$ cat src/rtl/jesd204b_tpl_tx_v2_if.sv
// jesd204b_tpl_tx_v2_if: converter-side and link-side signal bundle of the JESD204B TX transport layer.
interface jesd204b_tpl_tx_v2_if #(
  parameter int L = 4,
  parameter int M = 8,
  parameter int N = 11,
  parameter int CS = 2,
  parameter int NP = 16,
  parameter int S = 1
);
  localparam int MP = ((M + L - 1) / L) * L;
  localparam int F = S * NP * MP / (8 * L);
  localparam int CW = S * M * CS > 0 ? S * M * CS : 1;
  logic [S*M*N-1:0] tx_datain;
  logic [CW-1:0] tx_ctrlin;
  logic tx_valid;
  logic tx_ready;
  logic link_ready;
  logic [1:0] test_mode;
  logic [8*F*L-1:0] tx_dataout;
  logic tx_dataout_valid;
  modport master (
    output tx_datain, tx_ctrlin, tx_valid, link_ready, test_mode,
    input tx_ready, tx_dataout, tx_dataout_valid
  );
  modport slave (
    input tx_datain, tx_ctrlin, tx_valid, link_ready, test_mode,
    output tx_ready, tx_dataout, tx_dataout_valid
  );
endinterface

$ cat src/rtl/jesd204b_tpl_tx_v2.sv
// jesd204b_tpl_tx_v2: JESD204B TX transport layer packing converter samples into lane octets, with test patterns.
// Define TPL_TAIL_PRBS_EN to fill tail bits from a PRBS-9 (x^9+x^5+1) sequence instead of zeros.
module jesd204b_tpl_tx_v2 #(
  parameter int L = 4,
  parameter int M = 8,
  parameter int N = 11,
  parameter int CS = 2,
  parameter int NP = 16,
  parameter int S = 1
) (
  input logic clk,
  input logic rst,
  jesd204b_tpl_tx_v2_if.slave bus
);
  localparam int MP = ((M + L - 1) / L) * L;
  localparam int W = MP * S / L;
  localparam int F = S * NP * MP / (8 * L);
  localparam int TW = NP - N - CS;
  localparam int CW = S * M * CS > 0 ? S * M * CS : 1;
  localparam int CSW = CS > 0 ? CS : 1;
  localparam int DW = 8 * F * L;
  localparam int SW = S * M * N;
  typedef enum logic [1:0] {NORMAL = 2'b00, RAMP = 2'b01, CHECKER = 2'b10, MIDSCALE = 2'b11} mode_e;
  if ((S * NP * MP) % (8 * L) != 0 || N + CS > NP) begin : g_bad_cfg
    $error("jesd204b_tpl_tx_v2: F not integral or N+CS > NP");
  end
  function automatic logic [N-1:0] alt(input logic msb);
    logic [N-1:0] r;
    r = '0;
    for (int i = 0; i < N; i++) r[i] = msb ^ ((N - 1 - i) % 2 == 1);
    return r;
  endfunction
  mode_e mode;
  logic gen;
  logic [SW-1:0] pat, s1_data_d, s1_data_q;
  logic [CW-1:0] s1_ctrl_d, s1_ctrl_q;
  logic s1_valid_d, s1_valid_q;
  logic [N-1:0] cnt_d, cnt_q;
  logic phase_d, phase_q;
  logic [NP-1:0] word;
  logic [DW-1:0] packed_w, dout_d, dout_q;
  logic dout_valid_q;
`ifdef TPL_TAIL_PRBS_EN
  logic [8:0] lfsr, lfsr_d, lfsr_q;
`endif
  assign mode = mode_e'(bus.test_mode);
  assign gen = mode != NORMAL && bus.link_ready;
  assign bus.tx_ready = bus.link_ready && mode == NORMAL && !rst;
  assign bus.tx_dataout = dout_q;
  assign bus.tx_dataout_valid = dout_valid_q;
  always_comb begin
    pat = '0;
    for (int g = 0; g < M * S; g++)
      pat[g*N +: N] = mode == RAMP ? cnt_q + N'(g % S) : mode == CHECKER ? alt(~phase_q) : N'(1) << (N - 1);
    s1_valid_d = mode == NORMAL ? bus.tx_valid && bus.tx_ready : bus.link_ready;
    s1_data_d = mode == NORMAL ? bus.tx_datain : pat;
    s1_ctrl_d = mode == NORMAL ? bus.tx_ctrlin : '0;
    cnt_d = mode != RAMP ? '0 : gen ? cnt_q + N'(S) : cnt_q;
    phase_d = mode == CHECKER && (phase_q ^ gen);
  end
  // Words past M*S belong to padding converters and stay zero, so they consume no tail bits.
  always_comb begin
    packed_w = '0;
    word = '0;
`ifdef TPL_TAIL_PRBS_EN
    lfsr = lfsr_q;
`endif
    for (int g = 0; g < M * S; g++) begin
      word = NP'(s1_data_q[g*N +: N]) << (NP - N);
      if (CS > 0) word = word | (NP'(CSW'(s1_ctrl_q >> (g * CS))) << TW);
`ifdef TPL_TAIL_PRBS_EN
      for (int t = TW - 1; t >= 0; t--) begin
        word[t] = lfsr[8];
        lfsr = {lfsr[7:0], lfsr[8] ^ lfsr[4]};
      end
`endif
      packed_w[(g / W) * W * NP + (W - 1 - g % W) * NP +: NP] = word;
    end
`ifdef TPL_TAIL_PRBS_EN
    lfsr_d = s1_valid_q ? lfsr : lfsr_q;
`endif
    dout_d = s1_valid_q ? packed_w : dout_q;
  end
  always_ff @(posedge clk) begin
    if (rst) begin
      s1_data_q <= '0;
      s1_ctrl_q <= '0;
      s1_valid_q <= 1'b0;
      cnt_q <= '0;
      phase_q <= 1'b0;
      dout_q <= '0;
      dout_valid_q <= 1'b0;
    end else begin
      s1_data_q <= s1_data_d;
      s1_ctrl_q <= s1_ctrl_d;
      s1_valid_q <= s1_valid_d;
      cnt_q <= cnt_d;
      phase_q <= phase_d;
      dout_q <= dout_d;
      dout_valid_q <= s1_valid_q;
    end
  end
`ifdef TPL_TAIL_PRBS_EN
  always_ff @(posedge clk) lfsr_q <= rst ? 9'h1FF : lfsr_d;
`endif
endmodule

$ cat src/flat_wrapper.sv
// flat-port wrapper written by rule: the top's interface ports become plain ports
module jesd204b_tpl_tx_v2_flat 
#(
  parameter int L = 4,
  parameter int M = 8,
  parameter int N = 11,
  parameter int CS = 2,
  parameter int NP = 16,
  parameter int S = 1
)
  (clk, rst, bus_tx_datain, bus_tx_ctrlin, bus_tx_valid, bus_link_ready, bus_test_mode, bus_tx_ready, bus_tx_dataout, bus_tx_dataout_valid);
  jesd204b_tpl_tx_v2_if #(.L(L), .M(M), .N(N), .CS(CS), .NP(NP), .S(S)) bus_i ();
  input logic clk;
  input logic rst;
  input wire logic [$bits(bus_i.tx_datain)-1:0] bus_tx_datain;
  input wire logic [$bits(bus_i.tx_ctrlin)-1:0] bus_tx_ctrlin;
  input wire logic [$bits(bus_i.tx_valid)-1:0] bus_tx_valid;
  input wire logic [$bits(bus_i.link_ready)-1:0] bus_link_ready;
  input wire logic [$bits(bus_i.test_mode)-1:0] bus_test_mode;
  output wire logic [$bits(bus_i.tx_ready)-1:0] bus_tx_ready;
  output wire logic [$bits(bus_i.tx_dataout)-1:0] bus_tx_dataout;
  output wire logic [$bits(bus_i.tx_dataout_valid)-1:0] bus_tx_dataout_valid;
  assign bus_i.tx_datain = bus_tx_datain;
  assign bus_i.tx_ctrlin = bus_tx_ctrlin;
  assign bus_i.tx_valid = bus_tx_valid;
  assign bus_i.link_ready = bus_link_ready;
  assign bus_i.test_mode = bus_test_mode;
  assign bus_tx_ready = bus_i.tx_ready;
  assign bus_tx_dataout = bus_i.tx_dataout;
  assign bus_tx_dataout_valid = bus_i.tx_dataout_valid;
  jesd204b_tpl_tx_v2 #(.L(L), .M(M), .N(N), .CS(CS), .NP(NP), .S(S)) u_core (.clk(clk), .rst(rst), .bus(bus_i));
endmodule
$ cat config.mk
export PLATFORM = ihp-sg13g2
export DESIGN_NAME = jesd204b_tpl_tx_v2_flat
export DESIGN_NICKNAME = d
export VERILOG_FILES = /design/src/rtl/jesd204b_tpl_tx_v2_if.sv /design/src/rtl/jesd204b_tpl_tx_v2.sv /design/src/flat_wrapper.sv
export SDC_FILE = /design/constraint.sdc
export NUM_CORES = 1
export LEC_CHECK = 0
export BUFFER_PORTS_ARGS = -buffer_cell sg13g2_buf_4
export CAP_MARGIN = 20
export CORE_MARGIN = 30
export CORE_UTILIZATION = 40
export CTS_CLUSTER_SIZE = 6
export DETAILED_ROUTE_END_ITERATION = 6
export PLACE_DENSITY = 0.68
export SLEW_MARGIN = 30
export SYNTH_ARGS = -nofsm -noshare
export SYNTH_HDL_FRONTEND = slang
export SYNTH_SLANG_ARGS = --single-unit
$ cat constraint.sdc
create_clock -name clk -period 1 [get_ports clk]
set_input_delay 0.2 -clock clk [delete_from_list [all_inputs] [get_ports clk]]
set_output_delay 0.2 -clock clk [all_outputs]
set_load 0.005 [all_outputs]
; Word-level counts from Yosys, hierarchy flattened
; Index checks and enable logic that the tools add are counted.
[totals]
word_cells = 36
out_inout_bits = 130
ff_bits = 246
in_bits = 110
[classes]
muxes = 4
reduce_logical = 10
eq_ne = 3
add_sub_neg = 1
bitwise = 11
[op_table]
columns = op, count
row1 = $or A16 B5 Y16, 8
row2 = $mux W88, 1
row3 = $mux W11, 2
row4 = $add A11 B1 Y11 const B, 1
row5 = $logic_and A1 B1 Y1, 5
row6 = $reduce_or A2 Y1, 2
row7 = $eq A2 B1 Y1 const B, 1
row8 = $eq A2 B2 Y1 const B, 1
row9 = $logic_not A2 Y1, 1
row10 = $ne A2 B1 Y1 const B, 1
row11 = $not A1 Y1, 2
row12 = $reduce_bool A2 Y1, 1
row13 = $logic_not A1 Y1, 1
row14 = $mux W1, 1
row15 = $xor A1 B1 Y1, 1

; Longest topological paths before layout
; Gate-level depths: netlist (run 1).
[depth]
ltp_word = 5
ltp_mapped = 8
mapped_depth_nobuf = 4

; Worst setup path after synthesis (run 1)
; OpenSTA, ideal clock, no wires.
[synth_path]
path_kind = input-to-reg
start = input port bus_test_mode[1]
end = register u_core.s1_data_q[32]
setup_ps = 118
required_ps = 882
path_stages = 8
n_path_buf = 5
arrival_time_ps = 823
setup_slack_ps = 58
cell_sequence = buf_8 -> or2_1 -> buf_2 -> nor2_2 -> buf_8 -> buf_16 -> buf_8 -> a21o_1
[synth_via]
elab_chain_len = 4
elab_cells_between_ends = 6
classes_between = eq/ne (2) / mux (3) / reduce/logical (1)
[synth_rtl]
columns = item, line_no
row1 = start: declaration, flat_wrapper.sv:19  ; input wire logic [$bits(bus_i.test_mode)-1:0] bus_test_mode;
row2 = $eq A2 B2 Y1, jesd204b_tpl_tx_v2.sv:54  ; pat[g*N +: N] = mode == RAMP ? cnt_q + N'(g % S) : mode == CHECKER ? alt(~phase_q) : N'(1) << (N - 1);
row3 = $mux W11 (2 in series), jesd204b_tpl_tx_v2.sv:54
row4 = $mux W88 *, jesd204b_tpl_tx_v2.sv:56  ; s1_data_d = mode == NORMAL ? bus.tx_datain : pat;
row5 = end signal: assignment, jesd204b_tpl_tx_v2.sv:94  ; s1_data_q <= s1_data_d;
row6 = end: declaration, jesd204b_tpl_tx_v2.sv:35  ; logic [SW-1:0] pat, s1_data_d, s1_data_q;
; Mark *: on every way between the ends. The rest lies on a longest branch, timed or not.
; A chain may end at the register's enable or synchronous reset.

; Worst setup path in the final report (run 1)
[layout_path]
start = register u_core.cnt_q[4]
end = register u_core.cnt_q[7]
[layout_via]
elab_chain_len = 1
[layout_rtl]
columns = item, line_no
row1 = start: declaration, jesd204b_tpl_tx_v2.sv:38  ; logic [N-1:0] cnt_d, cnt_q;
row2 = start signal: assignment, jesd204b_tpl_tx_v2.sv:97  ; cnt_q <= cnt_d;
row3 = $add A11 B1 Y11, jesd204b_tpl_tx_v2.sv:58  ; cnt_d = mode != RAMP ? '0 : gen ? cnt_q + N'(S) : cnt_q;
; No other way between the ends.

==> summary.txt, run 1 <==
largest net degree at the start of global routing - 9
Core Util, Final - 59.59%
Net Switching - 3.439 mW
DR vias - 6,740
Rel. slew slack - 92.51%
WP data arrival - 1150 ps
CP Launch Type - flip-flop
Mapped Cells - 801
H-tree Lvls - 3
most used flip-flop cell after synthesis - dfrbpq_1
Skew-Pair Late Insertion Delay - 300 ps
# IOs - 240
max frequency - 1024 MHz
diode count - 0
PD cells - 944.6 mW/mm^2
Root Buffer - buf_8
DP HPWL - 32,410 um
number of max-cap violations - 0
clock power share - 40.8%
Avg Inst Size Synth - 20.55 um^2
final worst path period share - 97.62%
fraction of layout cells with a size suffix above 1 - 25.26%
1st-iter DRT viols - 297
CTS tree - done
commonest non-fill, non-tap cells in the layout - tiehi (222), buf_4 (221), dfrbpq_1 (217), nand2_1 (117), nand2b_1 (106)
Pleak - 1220 nW
Area Overhead vs Synth - 46.91%
post-route ant nets - 0
gr ovfl total - 0
WP data required - 1180 ps
Total GRT Usage - 7.554%
routed len/inst - 29.52 um
Synth Cell Area - 0.01646 mm^2
design area - 0.02418 mm^2
VDD IR-drop max - 30.39 mV
status - finished, final reports clean
Clk pin slew, worst setup/hold paths - 20 ps
Yosys cell types - 31
max-fanout violation count - 0
initial core utilization - 40.57%
CP Cell Sequence - buf_1 -> nand4_1 -> nor4_1 -> xnor2_1 -> nor2_1
Int Pwr - 19.40 mW
RePlAce Congestion - 0.5690
Worst Setup End Kind - flip-flop
# port buffers - 215
initial antenna violation count - 0
post-synthesis sequential area ratio - 66.06%
RSZ-0062 raised after global routing - yes
CP max stage cell - nand4_1
# nets final - 1,471
yosys warns - 1
hold path depth - 2
share of Yosys cell area claimed by the top area cell type - 66.06%
number of global-route vias before repair - 7,241
Vias/cell - 4.949
Hold WC Path Type - input pin to flip-flop
Die ar. - 0.06910 mm^2
drt drc - 0
worst-case clock buffer depth - 3
Core Rows - 53
R2R depth - 5
tap cells - 0
largest area contributor in the netlist - dfrbpq_1
Final Skew - 7.900 ps
placed cell area - 0.02209 mm^2
Slew Limit Fails - 0
DRT Pass-1 Iters - 4
Synth area leaders - dfrbpq_1 (66%), a21o_1 (6.8%), nand2b_1 (5.8%), a21oi_1 (5.8%), nand2_1 (5.2%)
Post-Layout Cell Count - 1,362
Comb pwr share - 4.7%
synthesized flop and latch total - 222
commonest non-fill, non-tap cell in the layout - tiehi
global-route wire length before repair - 57,420 um
Crit Path Max Fanout - 3
core area - 0.04058 mm^2
setup violation total in the final timing report - 0
CP max stage delay - 210 ps
drt total wl - 40,200 um
CP top delay family - simple AND/OR/NAND/NOR gates
Chip Height - 262.9 um
Crit path depth - 5
min Tclk post-route - 976.2 ps
# clock sinks - 222
Die Wd - 262.9 um
sw frac - 15.06%
Fin. Hold Viols - 0
Num CTS Buffers - 46
WP buf/inv - 1
sequential power share - 54.4%
# placed instances - 1,309
Setup CP Type - flip-flop to flip-flop
Slew @ Worst Pin - 187.9 ps
-- registers in the layout, indices dropped and copies added (netlist names) --
register	cells
u_core.s1_ctrl_q	16
u_core.cnt_q	11
u_core.bus.tx_dataout	104
u_core.bus.tx_dataout_valid	1
u_core.s1_valid_q	1
u_core.phase_q	1
u_core.s1_data_q	88
-- synthesized netlist by cell type, types with 2 or more instances --
cell type and number:
a21oi_2 10, inv_1 4, nand2_1 117, buf_8 10, nor2_2 2, xor2_1 3
nand3_1 3, dfrbpq_1 222, buf_4 4, nand4_1 3, nand2b_1 106, a21oi_1 105
buf_1 53, nor2b_1 2, a21o_1 88, mux2_1 2, nand2_2 2, nor4_1 2
buf_2 12, nor2_1 15, and2_1 17, xnor2_1 7, nor3_1 4
-- metal layers --
| metal | up-vias | track usage [%] | routed length, um | share of wire, % |
|---|---|---|---|---|
| Metal1 | 3681 | - | - | - |
| Metal3 | 77 | 12.31 | 17770 | 44 |
| Metal5 | - | 0 | 0 | 0 |
| Metal4 | 0 | 0 | 388 | 0.97 |
| Metal2 | 2982 | 18.49 | 22040 | 55 |
-- worst register-to-register path, delay by kind of cell (launching register included) --
| kind | cells | stage delay (ps) |
|---|---|---|
| and+or+nand+nor | 3 | 440 |
| DFF | 1 | 190 |
| xor gates and xnor gates | 1 | 130 |
| buffers and inverters | 1 | 100 |
-- path summary, 6_finish.rpt --
| check | slack (ps) | startpoint | end |
|---|---|---|---|
| setup / recovery | 20 | u_core.cnt_q[4]$_SDFFE_PP0P_ | u_core.cnt_q[7]$_SDFFE_PP0P_ |
| hold / removal | 50 | bus_tx_ctrlin[3] | u_core.s1_ctrl_q[3]$_SDFF_PP0_ |
| hold reg to reg | 280 | u_core.s1_ctrl_q[12]$_SDFF_PP0_ | u_core.bus.tx_dataout[115]$_SDFFE_PP0P_ |
| setup reg to reg | 20 | u_core.cnt_q[4]$_SDFFE_PP0P_ | u_core.cnt_q[7]$_SDFFE_PP0P_ |
-- power by group through the flow --
stage                     clock network (mW)  registers, mW  logic (mW)
after floorplan                            0           12.5       0.505
after CTS                               9.43           12.4        1.07
final                                   9.33           12.4        1.08
after global placement                     0           12.5        1.05
after detailed placement                   0           12.5        1.06
after global routing                    9.75           12.4        1.19
-- cell type report --
cell class	count	area (um^2)
clock buffer	49	2027
fill	2051	16400
inverter	4	21.77
multi-input combinational	493	4728
sequential	222	10880
tie	246	1785
timing repair buffer	348	4737
-- repair_timing --
item,4_1_cts,5_1_grt
gates resized for setup,4,7
setup buffers,1,3
setup endpoints to repair,12,16
pin swaps,3,4
hold buffers,0,0
-- metrics by stage --
step	total power [mW]	hold WS, ps	setup WS, ps	setup TNS, ps
final	22.84	47.89	23.79	0
after global routing	23.38	10.34	-1.311	-1.311
after CTS	22.93	21.50	11.84	0
after detailed placement	13.58	271.9	-122.9	-5637
after global placement	13.57	264.5	-125.8	-3733
after floorplan	13.00	260.8	58.42	0
-- logic make-up after synthesis --
family | synth area share [%]
AO/OA/AOI/OAI | 13.51
multiplexers | 0.2204
flip-flops | 66.06
XOR/XNOR | 0.8817
AND/OR/NAND/NOR | 14.04
buffers and inverters | 5.191
other | 0.08817
Power figures use the tool's default switching activity.
==> run 2, diff against run 1 <==
--- a/config.mk
+++ b/config.mk
@@ -5,13 +5,16 @@
 export SDC_FILE = /design/constraint.sdc
 export NUM_CORES = 1
 export LEC_CHECK = 0
+export ABC_AREA = 1
 export BUFFER_PORTS_ARGS = -buffer_cell sg13g2_buf_4
 export CAP_MARGIN = 20
+export CELL_PAD_IN_SITES_DETAIL_PLACEMENT = 1
+export CELL_PAD_IN_SITES_GLOBAL_PLACEMENT = 1
 export CORE_MARGIN = 30
 export CORE_UTILIZATION = 40
 export CTS_CLUSTER_SIZE = 6
 export DETAILED_ROUTE_END_ITERATION = 6
-export PLACE_DENSITY = 0.68
+export PLACE_DENSITY = 0.82
 export SLEW_MARGIN = 30
 export SYNTH_ARGS = -nofsm -noshare
 export SYNTH_HDL_FRONTEND = slang
==> summary.txt, run 2 <==
status - complete, but fails checks (was finished, final reports clean)
failing checks - setup timing
# nets final - 1,576 (was 1,471)
# port buffers - 215 (unchanged)
design area - 0.02418 mm^2 (about the same)
min Tclk post-route - 1119 ps (was 976.2 ps)
most numerous cell in the Yosys netlist - dfrbpq_1 (unchanged)
WP data arrival - 1290 ps (was 1150 ps)
Metal2 GRT Util - 23.46% (was 18.49%)
CP Cell Sequence - nand2_2 -> nor2b_2 -> nand4_1 -> nor3_2 -> buf_2 -> and2_1 -> buf_1 -> nor3_2 (was buf_1 -> nand4_1 -> nor4_1 -> xnor2_1 -> nor2_1)
fraction of layout cells with a size suffix above 1 - 24.95% (was 25.26%)
GRT busiest layer - Metal2 (unchanged)
PD cells - 974.2 mW/mm^2 (was 944.6 mW/mm^2)
DRT Pass-1 Iters - 4 (unchanged)
Pleak - 980.0 nW (was 1220 nW)
Total Neg Setup Slack - -250.2 ps (was 0 ps)
grt Metal3 use - 12.84% (was 12.31%)
max-fanout violation count - 0 (unchanged)
Crit Path Max Fanout - 4 (was 3)
Yosys cell types - 25 (was 31)
setup violation total in the final timing report - 4 (was 0)
Skew-Pair Late Insertion Delay - 300 ps (about the same)
commonest non-fill, non-tap cell in the layout - buf_4 (was tiehi)
largest family of logic cells by synthesized area - compound AO/OA/AOI/OAI gates (was simple AND/OR/NAND/NOR gates)
final worst path period share - 111.9% (was 97.62%)
Worst Slack Setup Final - -118.9 ps (was 23.79 ps)
worst slack at placement - -149.8 ps (was -122.9 ps)
Die ar. - 0.06771 mm^2 (was 0.06910 mm^2)
Post-Layout Cell Count - 1,467 (was 1,362)
Vias/cell - 4.988 (was 4.949)
Avg Inst Size Synth - 18.10 um^2 (was 20.55 um^2)
clock power share - 39.8% (was 40.8%)
commonest cells in the netlist - dfrbpq_1 (222), inv_1 (206), o21ai_1 (193), a21oi_1 (105), buf_1 (77) (was dfrbpq_1 (222), nand2_1 (117), nand2b_1 (106), a21oi_1 (105), a21o_1 (88))
CTS tree - done (unchanged)
max frequency - 893.8 MHz (was 1024 MHz)
Int Pwr - 19.76 mW (was 19.40 mW)
global-route wire length before repair - 66,490 um (was 57,420 um)
DR WL Metal3 - 18,660 um (was 17,770 um)
DR vias - 7,317 (was 6,740)
DP HPWL - 36,010 um (was 32,410 um)
Synth Cell Area - 0.01603 mm^2 (was 0.01646 mm^2)
drt drc - 0 (unchanged)
# clock sinks - 222 (unchanged)
# IOs - 240 (unchanged)
# placed instances - 1,411 (was 1,309)
max reg flops - 104 (unchanged)
Worst Setup End Kind - flip-flop (unchanged)
most used flip-flop cell after synthesis - dfrbpq_1 (unchanged)
sw frac - 16.12% (was 15.06%)
routed len/inst - 31.50 um (was 29.52 um)
placed cell area - 0.02205 mm^2 (was 0.02209 mm^2)
initial antenna violation count - 0 (unchanged)
commonest non-fill, non-tap cells in the layout - buf_4 (234), tiehi (222), dfrbpq_1 (220), inv_1 (205), o21ai_1 (193) (was tiehi (222), buf_4 (221), dfrbpq_1 (217), nand2_1 (117), nand2b_1 (106))
Metal2 Wirelength - 26,800 um (was 22,040 um)
CP max stage delay - 190 ps (was 210 ps)
Hold WC Path Type - input pin to flip-flop (unchanged)
1st-iter DRT viols - 378 (was 297)
largest net degree at the start of global routing - 9 (unchanged)
Die Wd - 260.2 um (was 262.9 um)
largest area contributor in the netlist - dfrbpq_1 (unchanged)
CP top delay family - simple AND/OR/NAND/NOR gates (unchanged)
Final Skew - 9.243 ps (was 7.900 ps)
number of global-route vias before repair - 7,914 (was 7,241)
Metal4 GRT Util - 0.07536% (was 0%)
Hold-fix buffers, CTS - 0 (unchanged)
VDD IR-drop max - 19.04 mV (was 30.39 mV)
Compound-Gate Fraction of Synth Area - 17.65% (was 13.51%)
post-route ant nets - 0 (unchanged)
diode count - 0 (unchanged)
Root Buffer - buf_8 (unchanged)
gr ovfl total - 0 (unchanged)
Net Switching - 3.797 mW (was 3.439 mW)
Slew @ Worst Pin - 166.5 ps (was 187.9 ps)
drt total wl - 46,210 um (was 40,200 um)
core area - 0.03925 mm^2 (was 0.04058 mm^2)
WP buf/inv - 2 (was 1)
Hold WS - 48.20 ps (was 47.89 ps)
Synth area leaders - dfrbpq_1 (68%), o21ai_1 (11%), inv_1 (7.0%), a21oi_1 (5.9%), buf_1 (3.5%) (was dfrbpq_1 (66%), a21o_1 (6.8%), nand2b_1 (5.8%), a21oi_1 (5.8%), nand2_1 (5.2%))
CP Launch Type - flip-flop (unchanged)
number of max-cap violations - 0 (unchanged)
Slew Limit Fails - 0 (unchanged)
Area Overhead vs Synth - 50.80% (was 46.91%)
synthesized flop and latch total - 222 (unchanged)
WP data required - 1180 ps (about the same)
Core Rows - 52 (was 53)
yosys warns - 1 (unchanged)
Chip Height - 260.2 um (was 262.9 um)
Fin. Hold Viols - 0 (unchanged)
sequential power share - 54.0% (was 54.4%)
share of Yosys cell area claimed by the top area cell type - 67.83% (was 66.06%)
Clk pin slew, worst setup/hold paths - 20 ps (about the same)
Setup CP Type - flip-flop to flip-flop (unchanged)
Comb pwr share - 6.2% (was 4.7%)
initial core utilization - 40.85% (was 40.57%)
Total GRT Usage - 8.808% (was 7.554%)
H-tree Lvls - 3 (unchanged)
CP max stage cell - dfrbpq_2 (was nand4_1)
worst-case clock buffer depth - 3 (unchanged)
RSZ-0062 raised after global routing - yes (unchanged)
Rel. slew slack - 93.36% (was 92.51%)
tap cells - 0 (unchanged)
post-synthesis sequential area ratio - 67.83% (was 66.06%)
DR WL Metal4 - 753 um (was 388 um)
most used cell, CP - nor3_2
XOR/XNOR Fraction of Synth Area - 0.09053% (was 0.8817%)
Mapped Cells - 886 (was 801)
Total Power - 23.55 mW (was 22.84 mW)
Num CTS Buffers - 46 (unchanged)
Core Util, Final - 61.60% (was 59.59%)
RePlAce Congestion - 0.5531 (was 0.5690)
mux cell area share after synthesis - 0% (was 0.2204%)
simple-gate share of the synthesized area - 3.666% (was 14.04%)
[run 2: cell types whose count changed in the layout (fill, tap and decap cells not counted), moves of 13 or more]
cell	delta
buf_2	+15
nand2b_1	-106
nand2_1	-110
a21o_1	-88
buf_4	+13
inv_1	+201
o21ai_1	+192
nor2b_1	+16
and2_1	-16
[run 2: path summary, 6_finish.rpt]
check | startpoint | end | slack (ps) | cells past startpoint
min reg2reg | u_core.s1_data_q[84]$_SDFF_PP0_ | u_core.bus.tx_dataout[108]$_SDFFE_PP0P_ | 270 | 2
max reg2reg | u_core.cnt_q[1]$_SDFFE_PP0P_ | u_core.cnt_q[8]$_SDFFE_PP0P_ | -120 | 8
min | bus_tx_ctrlin[10] | u_core.s1_ctrl_q[10]$_SDFF_PP0_ | 50 | 2
max | u_core.cnt_q[1]$_SDFFE_PP0P_ | u_core.cnt_q[8]$_SDFFE_PP0P_ | -120 | 8
[run 2: what timing repair did]
action,in CTS,in global routing
setup endpoints to repair,5,12
resized for setup,2,12
pin swaps,4,4
setup buffers,6,4
[run 2: cells by family (layout without fill, tap and decap cells)]
family | Yosys count | after routing
buffers and inverters | 286 | 623
AND/OR/NAND/NOR | 67 | 67
XOR/XNOR | 1 | 1
other | 2 | 246
AO/OA/AOI/OAI | 308 | 308
flip-flops | 222 | 222
[run 2: power by group through the flow]
stage	sequential [mW]	combinational, mW	clock (mW)
2_1_floorplan	12.8	0.507	0
3_3_place_gp	12.8	1.39	0
3_5_place_dp	12.8	1.43	0
4_1_cts	12.7	1.45	9.44
5_1_grt	12.7	1.62	9.78
6_report	12.7	1.46	9.37
[run 2: layer usage]
metal / vias to the layer above / part of all wire [%]
Metal1: 3872 / -
Metal2: 3359 / 58
Metal3: 86 / 40
Metal4: 0 / 1.6
Metal5: - / 0
[run 2: cell type report]
cell class,count,area (um^2)
clock buffers,49,2027
fillers,2502,15070
inverters,207,1130
multi-input cells,376,3475
flip-flops and latches,222,10880
tie cells,246,1785
repair buffers,367,4883
